## config.mk

```make
export PLATFORM = asap7
export DESIGN_NAME = icache_refill_ctrl
export DESIGN_NICKNAME = d
export VERILOG_FILES = /design/src/rtl/icache_pkg.sv /design/src/rtl/icache_refill_ctrl.sv
export SDC_FILE = /design/constraint.sdc
export NUM_CORES = 1
export LEC_CHECK = 0
export BUFFER_PORTS_ARGS = -buffer_cell BUFx2_ASAP7_75t_R
export CORE_UTILIZATION = 50
export CORNER = TC
export CTS_CLUSTER_SIZE = 24
export DETAILED_ROUTE_END_ITERATION = 8
export GPL_TIMING_DRIVEN = 1
export PLACE_DENSITY_LB_ADDON = 0.1
export SETUP_SLACK_MARGIN = 5.0
export SKIP_LAST_GASP = 1
export SYNTH_ARGS = -nofsm -noshare
export SYNTH_HDL_FRONTEND = slang
export SYNTH_SLANG_ARGS = --single-unit
```

## constraint.sdc

```tcl
# times in ps, capacitances in fF
create_clock -name clk -period 850 [get_ports clk]
set_input_delay 127.5 -clock clk [delete_from_list [all_inputs] [get_ports clk]]
set_output_delay 127.5 -clock clk [all_outputs]
set_load 1 [all_outputs]
```

## src/rtl/icache_pkg.sv

```systemverilog
// Shared types and helpers for the instruction-cache line refill controller.
package icache_pkg;

  localparam int unsigned DEF_LINE_WORDS  = 4;
  localparam int unsigned DEF_ADDR_W      = 32;
  localparam int unsigned DEF_TIMEOUT_CYC = 255;

  localparam int unsigned OFFSET_BITS = $clog2(DEF_LINE_WORDS * 4);
  localparam int unsigned IDX_BITS    = $clog2(DEF_LINE_WORDS);

  // Widest address the helpers accept; callers cast to their own width.
  localparam int unsigned ADDR_MAX_W = 64;

  typedef enum logic [2:0] {
    IDLE,
    REQ,
    WAIT,
    WRITE,
    DONE,
    ERR
  } refill_state_t;

  // Clear the byte-offset-within-line bits of an address.
  function automatic logic [ADDR_MAX_W-1:0] line_base(input logic [ADDR_MAX_W-1:0] addr,
                                                       input int unsigned off_bits);
    logic [ADDR_MAX_W-1:0] mask;
    mask = (ADDR_MAX_W'(1) << off_bits) - ADDR_MAX_W'(1);
    return addr & ~mask;
  endfunction

endpackage

```

## src/rtl/icache_refill_ctrl.sv

```systemverilog
// Refills one I-cache line from backing memory, critical word first with wrap,
// one outstanding request at a time, aborting on bus error or response timeout.
module icache_refill_ctrl
  import icache_pkg::*;
#(
  parameter int unsigned LINE_WORDS  = DEF_LINE_WORDS,
  parameter int unsigned ADDR_W      = DEF_ADDR_W,
  parameter int unsigned TIMEOUT_CYC = DEF_TIMEOUT_CYC
) (
  input  logic              clk,
  input  logic              rst,
  input  logic              miss_valid,
  input  logic [ADDR_W-1:0] miss_address,
  output logic              miss_ready,
  output logic              mem_req_valid,
  output logic [ADDR_W-1:0] mem_req_addr,
  input  logic              mem_req_ready,
  input  logic              mem_rsp_valid,
  input  logic [31:0]       mem_rsp_data,
  input  logic              mem_rsp_err,
  output logic              refill_valid,
  output logic [ADDR_W-1:0] refill_address,
  output logic [31:0]       refill_data,
  output logic              refill_done,
  output logic              refill_error
);

  localparam int unsigned off_bits  = $clog2(LINE_WORDS * 4);
  localparam int unsigned idx_bits  = $clog2(LINE_WORDS);
  localparam int unsigned beat_bits = $clog2(LINE_WORDS + 1);
  localparam int unsigned tmo_bits  = $clog2(TIMEOUT_CYC + 1);

  refill_state_t        state, state_n;
  logic [ADDR_W-1:0]    base, base_n;
  logic [idx_bits-1:0]  idx, idx_n;
  logic [beat_bits-1:0] beats, beats_n;
  logic [tmo_bits-1:0]  tcnt, tcnt_n;
  logic [ADDR_W-1:0]    raddr_n;
  logic [31:0]          rdata_n;

  // Base has its offset bits clear, so OR-ing in the word offset never carries.
  function automatic logic [ADDR_W-1:0] word_addr(input logic [ADDR_W-1:0] b,
                                                  input logic [idx_bits-1:0] i);
    return b | ADDR_W'({i, 2'b00});
  endfunction

  always_ff @(posedge clk or posedge rst) begin
    if (rst) begin
      state <= IDLE;
    end else begin
      state <= state_n;
    end
  end

  always_comb begin
    state_n = state;
    base_n  = base;
    idx_n   = idx;
    beats_n = beats;
    tcnt_n  = tcnt;
    raddr_n = refill_address;
    rdata_n = refill_data;
    case (state)
      IDLE: begin
        if (miss_valid && miss_ready) begin
          state_n = REQ;
          base_n  = ADDR_W'(line_base(ADDR_MAX_W'(miss_address), off_bits));
          idx_n   = miss_address[off_bits-1:2];
          beats_n = '0;
        end
      end
      REQ: begin
        if (mem_req_ready) begin
          state_n = WAIT;
          tcnt_n  = '0;
        end
      end
      WAIT: begin
        // A response on the expiry cycle takes priority over the timeout.
        if (mem_rsp_valid) begin
          if (mem_rsp_err) begin
            state_n = ERR;
          end else begin
            state_n = WRITE;
            rdata_n = mem_rsp_data;
            raddr_n = word_addr(base, idx);
          end
        end else if (tcnt == tmo_bits'(TIMEOUT_CYC - 1)) begin
          state_n = ERR;
        end else begin
          tcnt_n = tcnt + tmo_bits'(1);
        end
      end
      WRITE: begin
        idx_n   = idx + idx_bits'(1);
        beats_n = beats + beat_bits'(1);
        state_n = (beats == beat_bits'(LINE_WORDS - 1)) ? DONE : REQ;
      end
      DONE:    state_n = IDLE;
      ERR:     state_n = IDLE;
      default: state_n = IDLE;
    endcase
  end

  always_ff @(posedge clk or posedge rst) begin
    if (rst) begin
      base  <= '0;
      idx   <= '0;
      beats <= '0;
      tcnt  <= '0;
    end else begin
      base  <= base_n;
      idx   <= idx_n;
      beats <= beats_n;
      tcnt  <= tcnt_n;
    end
  end

  // Outputs are registered from the next state so they line up with the state they belong to.
  always_ff @(posedge clk or posedge rst) begin
    if (rst) begin
      miss_ready     <= 1'b1;
      mem_req_valid  <= 1'b0;
      mem_req_addr   <= '0;
      refill_valid   <= 1'b0;
      refill_address <= '0;
      refill_data    <= '0;
      refill_done    <= 1'b0;
      refill_error   <= 1'b0;
    end else begin
      miss_ready     <= (state_n == IDLE);
      mem_req_valid  <= (state_n == REQ);
      if (state_n == REQ) begin
        mem_req_addr <= word_addr(base_n, idx_n);
      end
      refill_valid   <= (state_n == WRITE);
      refill_address <= raddr_n;
      refill_data    <= rdata_n;
      refill_done    <= (state_n == DONE);
      refill_error   <= (state_n == ERR);
    end
  end

endmodule
```

Word level (Yosys, flattened, before mapping)
Index checks and enable logic that the tools add are counted.
{ "op_classes": {"n_addsub": 3, "eq_ne": 13, "mux": 17, "n_bitwise": 3, "n_reduce_logical": 8} }
{ "ops": {"columns": ["op", "n"], "rows": [
  ["32-bit 2-to-1 mux", 2],
  ["32-bit by 4-bit bitwise OR with 32-bit output", 2],
  ["8-bit 2-to-1 mux", 3],
  ["3-bit 2-to-1 mux", 7],
  ["8-bit one-hot mux with 2 select lines", 1],
  ["3-bit by 2-bit == test with 1-bit output, second input constant", 4],
  ["3-bit one-hot mux with 4 select lines", 1],
  ["8-bit by 1-bit adder with 8-bit output, second input constant", 1],
  ["8-bit == test, second input constant", 1],
  ["2-bit inequality test, second input constant", 4],
  ["3-bit by 1-bit == test with 1-bit output, second input constant", 2],
  ["3-bit == test, second input constant", 2],
  ["3-bit logical NOT", 2],
  ["3-bit one-hot mux with 2 select lines", 1],
  ["2-bit one-hot mux with 2 select lines", 1],
  ["4-bit AND reduction", 1],
  ["2-bit nonzero test", 2],
  ["3-bit by 1-bit adder with 3-bit output, second input constant", 1],
  ["3-bit AND reduction", 1],
  ["2-bit by 1-bit adder with 2-bit output, second input constant", 1],
  ["2-bit 2-to-1 mux", 1],
  ["2-bit AND reduction", 1],
  ["1-bit logical AND", 1],
  ["1-bit inverter", 1]
]} }
{ "word_totals": {"ff_bits": 149, "input_bits": 70, "out_inout_bits": 101, "elab_cells": 57} }

Longest topological paths before layout
Gate-level depths: netlist of run 1.
{ "depth": {"word_depth": 5, "depth_mapped": 8, "mapped_depth_nobuf": 5} }

Worst setup path before layout of run 1
OpenSTA, ideal clock, no wires.
{ "synth_path": {"path_type": "input -> register", "from": "input miss_valid", "to": "register mem_req_addr[2]", "setup_time_ps": 28.5, "arrival_time_ps": 275.1, "required_time_ps": 821.5, "setup_slack_ps": 546.4, "cell_stages": 6, "n_path_buf": 2, "path_cell_list": "AND4x1 > BUFx6f > BUFx6f > NAND2x2 > OA221x2 > AOI22x1"} }
{ "synth_via": {"elab_chain_len": 4, "elab_cells_between_ends": 9, "classes_between": "eq/ne (1); mux (6); bitwise (1); reduce/logical (1)"} }
{ "synth_rtl": {"columns": ["element", "line", "text"], "rows": [
  ["start, declared", "icache_refill_ctrl.sv:12", "input logic miss_valid,"],
  ["1-bit logical AND *", "icache_refill_ctrl.sv:65", "if (miss_valid && miss_ready) begin"],
  ["3-bit 2-to-1 mux, or another cell as far along", "icache_refill_ctrl.sv:65", null],
  ["3-bit one-hot mux with 4 select lines, or another cell as far along", "icache_refill_ctrl.sv:63", "case (state)"],
  ["3-bit by 1-bit == test with 1-bit output / 32-bit by 4-bit bitwise OR with 32-bit output (equally long branches)", "icache_refill_ctrl.sv:133, icache_refill_ctrl.sv:44", null],
  ["end signal, assigned", "icache_refill_ctrl.sv:134", "mem_req_addr <= word_addr(base_n, idx_n);"],
  ["end, declared", "icache_refill_ctrl.sv:16", "output logic [ADDR_W-1:0] mem_req_addr,"]
]} }
Mark *: on every way between the ends. The rest lies on a longest branch, timed or not.
A chain may end at the register's enable or synchronous reset.

Worst setup path after layout of run 1
{ "layout_path": {"from": "register state[2]", "to": "register refill_address[0]"} }
{ "layout_via": {"elab_chain_len": 2} }
{ "layout_rtl": {"columns": ["element", "line", "text"], "rows": [
  ["start, declared", "icache_refill_ctrl.sv:33", "refill_state_t state, state_n;"],
  ["start signal, assigned", "icache_refill_ctrl.sv:51", "state <= state_n;"],
  ["3-bit by 2-bit == test with 1-bit output", "icache_refill_ctrl.sv:63", null],
  ["3-bit AND reduction (no line)", null, null],
  ["end signal, assigned", "icache_refill_ctrl.sv:137", "refill_address <= raddr_n;"],
  ["end, declared", "icache_refill_ctrl.sv:22", "output logic [ADDR_W-1:0] refill_address,"]
]} }
No other way between the ends.

==> results of run 1 <==
Yosys cell counts:
| cell type | n |
|---|---|
| BUFx12f | 1 |
| OR3x1 | 8 |
| DFFASRHQNx1 | 149 |
| AO21x2 | 28 |
| BUFx2 | 20 |
| INVx2 | 1 |
| TIEHIx1 | 1 |
| AND4x1 | 5 |
| OR4x1 | 8 |
| NAND2x1 | 36 |
| XOR2x2 | 1 |
| AOI22x1 | 2 |
| AND3x1 | 12 |
| OR2x2 | 35 |
| BUFx3 | 10 |
| AOI211x1 | 2 |
| OAI21x1 | 6 |
| AND2x4 | 1 |
| AND2x2 | 4 |
| OA221x2 | 1 |
| INVx1 | 118 |
| AO221x1 | 28 |
| OA21x2 | 91 |
| INVx3 | 1 |
| AND5x1 | 2 |
| NOR2x1 | 4 |
| NAND2x2 | 2 |
| BUFx6f | 6 |
| BUFx4f | 7 |
| AO32x1 | 3 |
| OA31x2 | 1 |
| AO21x1 | 6 |
| OR5x1 | 2 |
| AOI21x1 | 32 |
sequential cells by signal, summed over array words and instances (netlist names):
register	cells
refill_error	1
mem_req_valid	1
mem_req_addr	32
miss_ready	1
state	3
refill_data	32
tcnt	8
base	32
refill_valid	1
refill_address	32
refill_done	1
beats	3
idx	2
logic make-up (layout without fill, tap and decap cells):
kind of cell | after synthesis | in the layout
XOR/XNOR | 1 | 1
other | 1 | 149
buffers and inverters | 164 | 324
flip-flops | 149 | 149
AO/OA/AOI/OAI | 200 | 200
AND/OR/NAND/NOR | 119 | 119
placed cells by master, fill, tap and decap left out:
cell,count
AND2x2,4
AND2x4,1
AND3x1,12
AND4x1,5
AND5x1,2
AO21x1,6
AO21x2,28
AO221x1,28
AO32x1,3
AOI211x1,2
AOI21x1,32
AOI22x1,2
BUFx10,23
BUFx2,171
BUFx3,5
BUFx4,1
DFFASRHQNx1,149
INVx1,116
INVx2,2
INVx3,3
INVx4,2
INVx5,1
NAND2x1,36
NAND2x2,2
NOR2x1,4
OA21x2,91
OA221x2,1
OA31x2,1
OAI21x1,6
OR2x2,35
OR3x1,8
OR4x1,8
OR5x1,2
TIEHIx1,149
XOR2x2,1
routing by layer:
layer | track usage | up-vias
M5 | 0.0351 | 0
M4 | 0.0323 | 129
M7 | 0 | -
M6 | 0 | 0
M3 | 0.195 | 475
M1 | - | 2517
M2 | 0.221 | 3933
final timing paths:
path                                             endpoint  slack [ps]  cells past startpoint
min                           mem_req_addr[2]$_DFFE_PP0P_          59                      1
max in group asynchronous    mem_req_addr[31]$_DFFE_PP0P_         568                      3
min reg2reg                   mem_req_addr[2]$_DFFE_PP0P_          59                      1
max                         refill_address[0]$_DFFE_PP0P_         285                      6
max reg2reg                 refill_address[0]$_DFFE_PP0P_         285                      6
min in group asynchronous  refill_address[30]$_DFFE_PP0P_          63                      2
power by group through the flow:
| stage | logic [µW] | registers, µW | clock network [µW] |
|---|---|---|---|
| floorplan | 330 | 388 | 0 |
| global placement | 419 | 395 | 0 |
| detailed placement | 423 | 396 | 0 |
| CTS | 426 | 392 | 202 |
| global route | 445 | 397 | 209 |
| finish | 423 | 391 | 200 |
cell type report:
class                           count  share of cell area
Clock buffer                       27              0.0407
Clock inverter                      4             0.00272
Inverter                          120              0.0435
Multi-Input combinational cell    320               0.274
Sequential cell                   149               0.459
Tap cell                          104              0.0246
Tie cell                          149              0.0529
Timing Repair Buffer              173               0.103
per-stage QoR:
step | setup WS (ps) | hold WS [ps] | total power [µW] | std cells | utilization
finish | 285 | 58.8 | 1010 | 1046 | 0.622
global route | 252 | 60.3 | 1050 | 1046 | 0.622
CTS | 292 | 58.9 | 1020 | 1046 | 0.622
detailed placement | 249 | 58.3 | 819 | 1015 | 0.595
global placement | 258 | 57.3 | 815 | 1015 | 0.595
floorplan | 156 | 55.2 | 717 | 782 | -
worst max-delay path, cell delays in order (launching register included):
cell	delay, ps
DFFASRHQNx1	90
NAND2x2	35
OR4x1	128
INVx3	114
BUFx3	86
NAND2x1	32
OA21x2	26
==> run summary, run 1 <==
Worst Path Arrival - 629 ps
Vias/cell - 6.74
WL M3 - 1030 µm
unrepaired setup endpoints after global routing - no
worst clock skew - 5.20 ps
DR iter-0 viols - 191
M4 WL - 200 µm
total grt overflow - 0
area share of fa/ha/maj cells after synthesis - 0
Hold Crit Class - reg -> reg
compound-cell area share of the yosys netlist - 0.227
Synth Register Bits - 149
Critical Path Start - state[2]$_DFF_PP0_
Seq/Total Area, Yosys - 0.566
M2 wire length - 764 µm
io pins - 171
number of antenna-violating nets in the routed design - 0
clock sink count - 149
Post-CTS Setup Inserts - 0
area of the multi-input gates - 33.7 µm²
CTS tree - done
Worst Min Path Start - mem_req_addr[2]$_DFFE_PP0P_
DRC errors left - 0
Synth Area per Inst - 0.157 µm²
XOR/XNOR Fraction of Synth Area - 0.00161
setup_tns - 0 ps
fill count - 1090
nets@finish - 1000
post-route clock period utilization - 0.665
Max Clock Freq - 1770 MHz
Final Hold Fails - 0
Initial DRT Pass Iterations - 4
# diodes - 0
WL final - 2100 µm
Max Cap Viol - 0
Reg clk slew, reported paths - 16 ps
number of warnings issued by yosys - 1
status - finished clean
crit path time final - 565 ps
Crit Path Category - reg -> reg
vias in the first global route - 6637
Critical Path RT - 914 ps
share of cells above drive strength 1 - 0.395
combinational fraction of design power - 0.417
Worst-Skew Late Latency - 84 ps
internal power - 680 µW
worst rel slew slack - 0.155
Pleak - 0.0801 µW
count of cell types in the netlist - 34
Rows - 52
die area - 260 µm²
Sw Share - 0.330
dpl cell area - 118 µm²
Power Dens Cells - 8240 nW/µm²
Seq. cell area - 56.5 µm²
total number of vias - 7054
largest area contributor in the netlist - DFFASRHQNx1
CTS resizes - 0
final setup fails - 0
core area - 198 µm²
Final Slew Violations - 0
total global-route track usage - 0.0981
largest cells by area after synthesis - DFFASRHQNx1 (57%), OA21x2 (9.3%), INVx1 (5.2%)
Slew @ Worst Pin - 270 ps
largest family of logic cells by synthesized area - compound AO/OA/AOI/OAI gates
Crit. End Element - flop
Worst R2R Start - state[2]$_DFF_PP0_
Initial Util - 0.504
Max FO, Critical Path - 53
dpl hpwl - 1380 µm
H-Tree Depth - 4
WL/cell - 2.00 µm
P_sw - 335 µW
total CTS buffers - 17
Post-Synthesis Cells - 634
largest net degree at the start of global routing - 84
Flop pwr share - 0.386
die height - 16.1 µm
root buffer cell - BUFx4
VDD IR max - 1930 µV
global-route wire length before repair - 3340 µm
routability congestion estimate from global placement - 0.562
Startpoint Class - flop
CTS max path bufs - 2
Post-Syn Area - 99.8 µm²
fin area - 123 µm²
Die X - 16.1 µm
post-synth top area share - 0.566
I/O Buffers - 168
hold_buf cts - 0
Highest Signal Layer - M5
clock share of power - 0.197
Area growth syn-to-layout - 23.4%
simple-gate share of the synthesized area - 0.109
Power figures use the tool's default switching activity.
==> run 2: changes to the inputs <==
==> constraint.sdc (replaced) <==
# times in ps, capacitances in fF
create_clock -name clk -period 580 [get_ports clk]
set_input_delay 87 -clock clk [delete_from_list [all_inputs] [get_ports clk]]
set_output_delay 87 -clock clk [all_outputs]
set_load 1 [all_outputs]
==> run 2 against run 1 <==
Effect of this change: fmax increased by 38%; clock skew increased by 0.092 ps; flip-flop and latch count unchanged; sequential share of layout area about the same; hold slack got worse by 30 ps; clock-buffer cell count decreased by 3; wire length decreased by 1.8%; register-to-register slack got worse by 110 ps; critical path type unchanged; largest cell class unchanged.
==> run summary, run 2 (same netlist as run 1, synthesis figures left out) <==
Rows - 52 (unchanged)
DRC errors left - 0 (unchanged)
number of antenna-violating nets in the routed design - 0 (unchanged)
dpl hpwl - 1380 µm (-0.33%)
Vias/cell - 6.64 (-1.5%)
clock sink count - 149 (unchanged)
status - finished clean
VDD IR max - 3280 µV (+70%)
Pleak - 0.0803 µW (+0.17%)
Seq. cell area - 56.5 µm² (unchanged)
Crit. End Element - flop
Max Clock Freq - 2450 MHz (+38%)
unrepaired setup endpoints after global routing - no
I/O Buffers - 168 (unchanged)
Max FO, Critical Path - 48 (-9.4%)
Crit Path Category - reg -> reg
vias in the first global route - 6547 (-1.4%)
nets@finish - 1003 (+0.30%)
post-route clock period utilization - 0.705 (+0.0400)
Hold Crit Class - in -> reg
Startpoint Class - flop
total grt overflow - 0 (unchanged)
global-route wire length before repair - 3260 µm (-2.2%)
io pins - 171 (unchanged)
Power Dens Cells - 11900 nW/µm² (+44%)
commonest non-fill, non-tap cell in the layout - BUFx2
total CTS buffers - 17 (unchanged)
WL M3 - 1010 µm (-1.5%)
final setup fails - 0 (unchanged)
WL/cell - 1.96 µm (-2.0%)
DR iter-0 viols - 187 (-2.1%)
Critical Path RT - 643 ps (-271 ps)
Final Hold Fails - 0 (unchanged)
Die X - 16.1 µm (unchanged)
worst hold slack - 29.0 ps (-29.9 ps)
worst rel slew slack - 0.175 (+0.0197)
Initial DRT Pass Iterations - 4 (unchanged)
total global-route track usage - 0.0965 (-0.00155)
Slew @ Worst Pin - 264 ps (-6.31 ps)
Initial Util - 0.504 (unchanged)
total number of vias - 6968 (-1.2%)
die height - 16.1 µm (unchanged)
Worst-Skew Late Latency - 83 ps (about the same)
Area growth syn-to-layout - 23.4% (about the same)
Max Cap Viol - 0 (unchanged)
WL final - 2060 µm (-1.8%)
die area - 260 µm² (unchanged)
CTS max path bufs - 2 (unchanged)
area of the multi-input gates - 33.7 µm² (unchanged)
crit path time final - 409 ps (-156 ps)
CTS resizes - 0 (unchanged)
share of cells above drive strength 1 - 0.397 (+0.00192)
CTS tree - done
commonest non-fill, non-tap cells in the layout - BUFx2 (170), DFFASRHQNx1 (149), TIEHIx1 (149)
Final Slew Violations - 0 (unchanged)
M4 WL - 205 µm (+2.5%)
H-Tree Depth - 4 (unchanged)
Reg clk slew, reported paths - 16 ps (about the same)
worst clock skew - 5.30 ps (+0.0918 ps)
routability congestion estimate from global placement - 0.548 (-2.5%)
Post-CTS Setup Inserts - 0 (unchanged)
root buffer cell - BUFx4
Worst Path Arrival - 472 ps (-157 ps)
setup_tns - 0 ps (unchanged)
largest net degree at the start of global routing - 101 (+20%)
fill count - 1074 (-1.5%)
worst reg2reg setup slack - 171 ps (-114 ps)
core area - 198 µm² (unchanged)
hold_buf cts - 0 (unchanged)
# diodes - 0 (unchanged)
M2 wire length - 727 µm (-4.8%)
[run 2: per-stage QoR]
stage | setup slack [ps] | total power, µW | util | cell area, µm² | instances
final | 171 | 1460 | 0.622 | 123 | 1049
after global routing | 153 | 1520 | 0.622 | 123 | 1049
after CTS | 169 | 1470 | 0.622 | 123 | 1049
after detailed placement | 162 | 1200 | 0.597 | 118 | 1018
after global placement | 165 | 1190 | 0.597 | 118 | 1018
after floorplan | 209 | 1050 | - | 106 | 782
[run 2: path summary, 6_finish.rpt]
check / end / cells past startpoint / startpoint
hold / removal: base[16]$_DFF_PP0_ / 2 / miss_address[16]
max in group asynchronous: mem_req_addr[28]$_DFFE_PP0P_ / 3 / rst
setup / recovery: refill_address[22]$_DFFE_PP0P_ / 7 / state[2]$_DFF_PP0_
hold reg to reg: mem_req_addr[3]$_DFFE_PP0P_ / 1 / mem_req_addr[3]$_DFFE_PP0P_
setup reg to reg: refill_address[22]$_DFFE_PP0P_ / 7 / state[2]$_DFF_PP0_
min in group asynchronous: mem_req_addr[22]$_DFFE_PP0P_ / 2 / rst
[run 2: final cells by class]
class | count | share of cell area
Clock buffer | 24 | 0.0356
Tie cell | 149 | 0.0529
Clock inverter | 7 | 0.00450
Inverter | 120 | 0.0435
Timing Repair Buffer | 176 | 0.107
Tap cell | 104 | 0.0246
Sequential cell | 149 | 0.459
Multi-Input combinational cell | 320 | 0.274
[run 2: critical path, cell delays in order, from the launching register on]
cell and delay, ps:
DFFASRHQNx1 89, NAND2x2 35, OR4x1 24, BUFx3 49, INVx3 70, BUFx6f 60, NAND2x1 22, OA21x2 24
[run 2: report_power, final]
group | total, µW | switching [µW] | internal, µW
sequential | 573 | 71.6 | 502
clock | 272 | 115 | 157
combinational | 620 | 303 | 316
total | 1460 | 489 | 975
[run 2: layer usage]
layer	GRT usage	up-vias	share of wire
M6	0	0	0
M1	-	2523	-
M2	0.218	3831	0.35
M7	0	-	0
M4	0.0314	126	0.10
M3	0.188	488	0.49
M5	0.0399	0	0.055
==> run 3: changes to the inputs <==
==> constraint.sdc (replaced) <==
# times in ps, capacitances in fF
create_clock -name clk -period 420 [get_ports clk]
set_input_delay 63 -clock clk [delete_from_list [all_inputs] [get_ports clk]]
set_output_delay 63 -clock clk [all_outputs]
set_load 1 [all_outputs]
==> run 3 against run 2 <==
Effect of this change: power rose by 40%; sequential share of layout area fell by 0.57 points; setup slack got worse by 96 ps; largest cell class unchanged; highest routed layer unchanged.
==> run summary, run 3 (same netlist as run 1, synthesis figures left out) <==
status - finished clean
WL final - 2070 µm (+0.73%)
Reg clk slew, reported paths - 16 ps (about the same)
WL/cell - 1.95 µm (-0.88%)
dpl hpwl - 1440 µm (+4.5%)
Max Clock Freq - 2900 MHz (+19%)
Cells after DPL - 1024 (+0.59%)
worst clock skew - 5.05 ps (-0.243 ps)
CTS tree - done
Initial DRT Pass Iterations - 5 (+1)
Worst Path Arrival - 408 ps (-64 ps)
Area growth syn-to-layout - 24.9%
CTS resizes - 0 (unchanged)
vias in the first global route - 6718 (+2.6%)
total power draw - 2050 µW (+40%)
Final Hold Fails - 0 (unchanged)
die height - 16.1 µm (unchanged)
VDD IR max - 4500 µV (+37%)
total grt overflow - 0 (unchanged)
routability congestion estimate from global placement - 0.553 (+0.89%)
nets@finish - 1019 (+1.6%)
total number of vias - 7010 (+0.60%)
# diodes - 0 (unchanged)
Hold Crit Class - in -> reg
Slew @ Worst Pin - 205 ps (-58.6 ps)
core area - 198 µm² (unchanged)
Worst-Skew Late Latency - 83 ps (about the same)
final setup fails - 0 (unchanged)
Critical Path RT - 483 ps (-160 ps)
CTS max path bufs - 2 (unchanged)
Final Slew Violations - 0 (unchanged)
Startpoint Class - flop
die area - 260 µm² (unchanged)
H-Tree Depth - 4 (unchanged)
final core utilization - 0.630 (+0.00781)
io pins - 171 (unchanged)
Rows - 52 (unchanged)
clock sink count - 149 (unchanged)
total global-route track usage - 0.0969 (+0.000399)
Max Cap Viol - 0 (unchanged)
I/O Buffers - 168 (unchanged)
Pleak - 0.0823 µW (+2.6%)
Crit. End Element - flop
DR iter-0 viols - 193 (+3.2%)
Die X - 16.1 µm (unchanged)
Vias/cell - 6.58 (-1.0%)
Initial Util - 0.504 (unchanged)
root buffer cell - BUFx4
commonest non-fill, non-tap cell in the layout - BUFx2
number of antenna-violating nets in the routed design - 0 (unchanged)
unrepaired setup endpoints after global routing - no
setup_tns - 0 ps (unchanged)
Post-CTS Setup Inserts - 0 (unchanged)
worst rel slew slack - 0.358 (+0.183)
non-filler instance count after layout - 1066 (+1.6%)
crit path time final - 345 ps (-64.4 ps)
share of cells above drive strength 1 - 0.407 (+0.0107)
global-route wire length before repair - 3290 µm (+0.77%)
commonest non-fill, non-tap cells in the layout - BUFx2 (179), DFFASRHQNx1 (149), TIEHIx1 (149)
largest net degree at the start of global routing - 76 (-25%)
DRC errors left - 0 (unchanged)
Power Dens Cells - 16400 nW/µm² (+38%)
Crit Path Category - reg -> reg
post-route clock period utilization - 0.820 (+0.115)
Max FO, Critical Path - 55 (+15%)
total CTS buffers - 17 (unchanged)
## run 3: cell types whose count changed in the layout (fill, tap and decap cells not counted), sizes merged
| cell | before | now |
|---|---|---|
| BUF | 200 | 215 |
| INV | 127 | 129 |
## run 3: final cells by class
type	instances	area (µm²)
inverter	120	5.35
multi-input combinational	320	33.7
tap	104	3.03
tie	149	6.52
clock inverter	9	0.802
sequential	149	56.5
timing repair buffer	192	14.4
clock buffer	23	4.37
fill	1078	73.2
## run 3: where the power goes
group	total [µW]	switching (µW)	internal, µW
clock	389	166	223
sequential	791	98.5	693
combinational	868	423	444
total	2050	688	1360
## run 3: what timing repair did
action                                  CTS  global route
hold buffers                              0            10
endpoints found under the setup margin    0             0
endpoints found under the hold margin     0            10
## run 3: metal layers
layer  track usage  routed length [µm]  share of wire
M2           0.217                 731           0.35
M3           0.195                1040           0.50
M4          0.0278                 194          0.094
M5          0.0379                 105          0.051
M6               0                   0              0
M7               0                   0              0
## run 3: metrics by stage
| step | cell area [µm²] | hold slack [ps] | setup WS [ps] |
|---|---|---|---|
| final | 125 | 4.75 | 75.5 |
| after global placement | 119 | 57.5 | 97.2 |
| after floorplan | 106 | 55.2 | 72.6 |
| after detailed placement | 119 | 58.2 | 94.8 |
| after CTS | 124 | 1.08 | 89.7 |
| after global routing | 125 | 0.0431 | 69.7 |
## run 3: path summary, 6_finish.rpt
check / slack [ps] / from / cells past startpoint / to
worst max-delay path: 75 / state[2]$_DFF_PP0_ / 5 / refill_address[30]$_DFFE_PP0P_
worst min-delay path: 5 / miss_address[22] / 2 / base[22]$_DFF_PP0_
worst max register to register: 75 / state[2]$_DFF_PP0_ / 5 / refill_address[30]$_DFFE_PP0P_
worst min register to register: 58 / refill_address[3]$_DFFE_PP0P_ / 1 / refill_address[3]$_DFFE_PP0P_
max in group asynchronous: 256 / rst / 3 / refill_data[25]$_DFFE_PP0P_
min in group asynchronous: 5 / rst / 2 / refill_address[8]$_DFFE_PP0P_
## run 3: critical path, cell delays in order (launching register included)
cell	delay, ps
DFFASRHQNx1	90
NAND2x2	23
OR4x1	50
INVx3	42
BUFx10	49
OA21x2	37
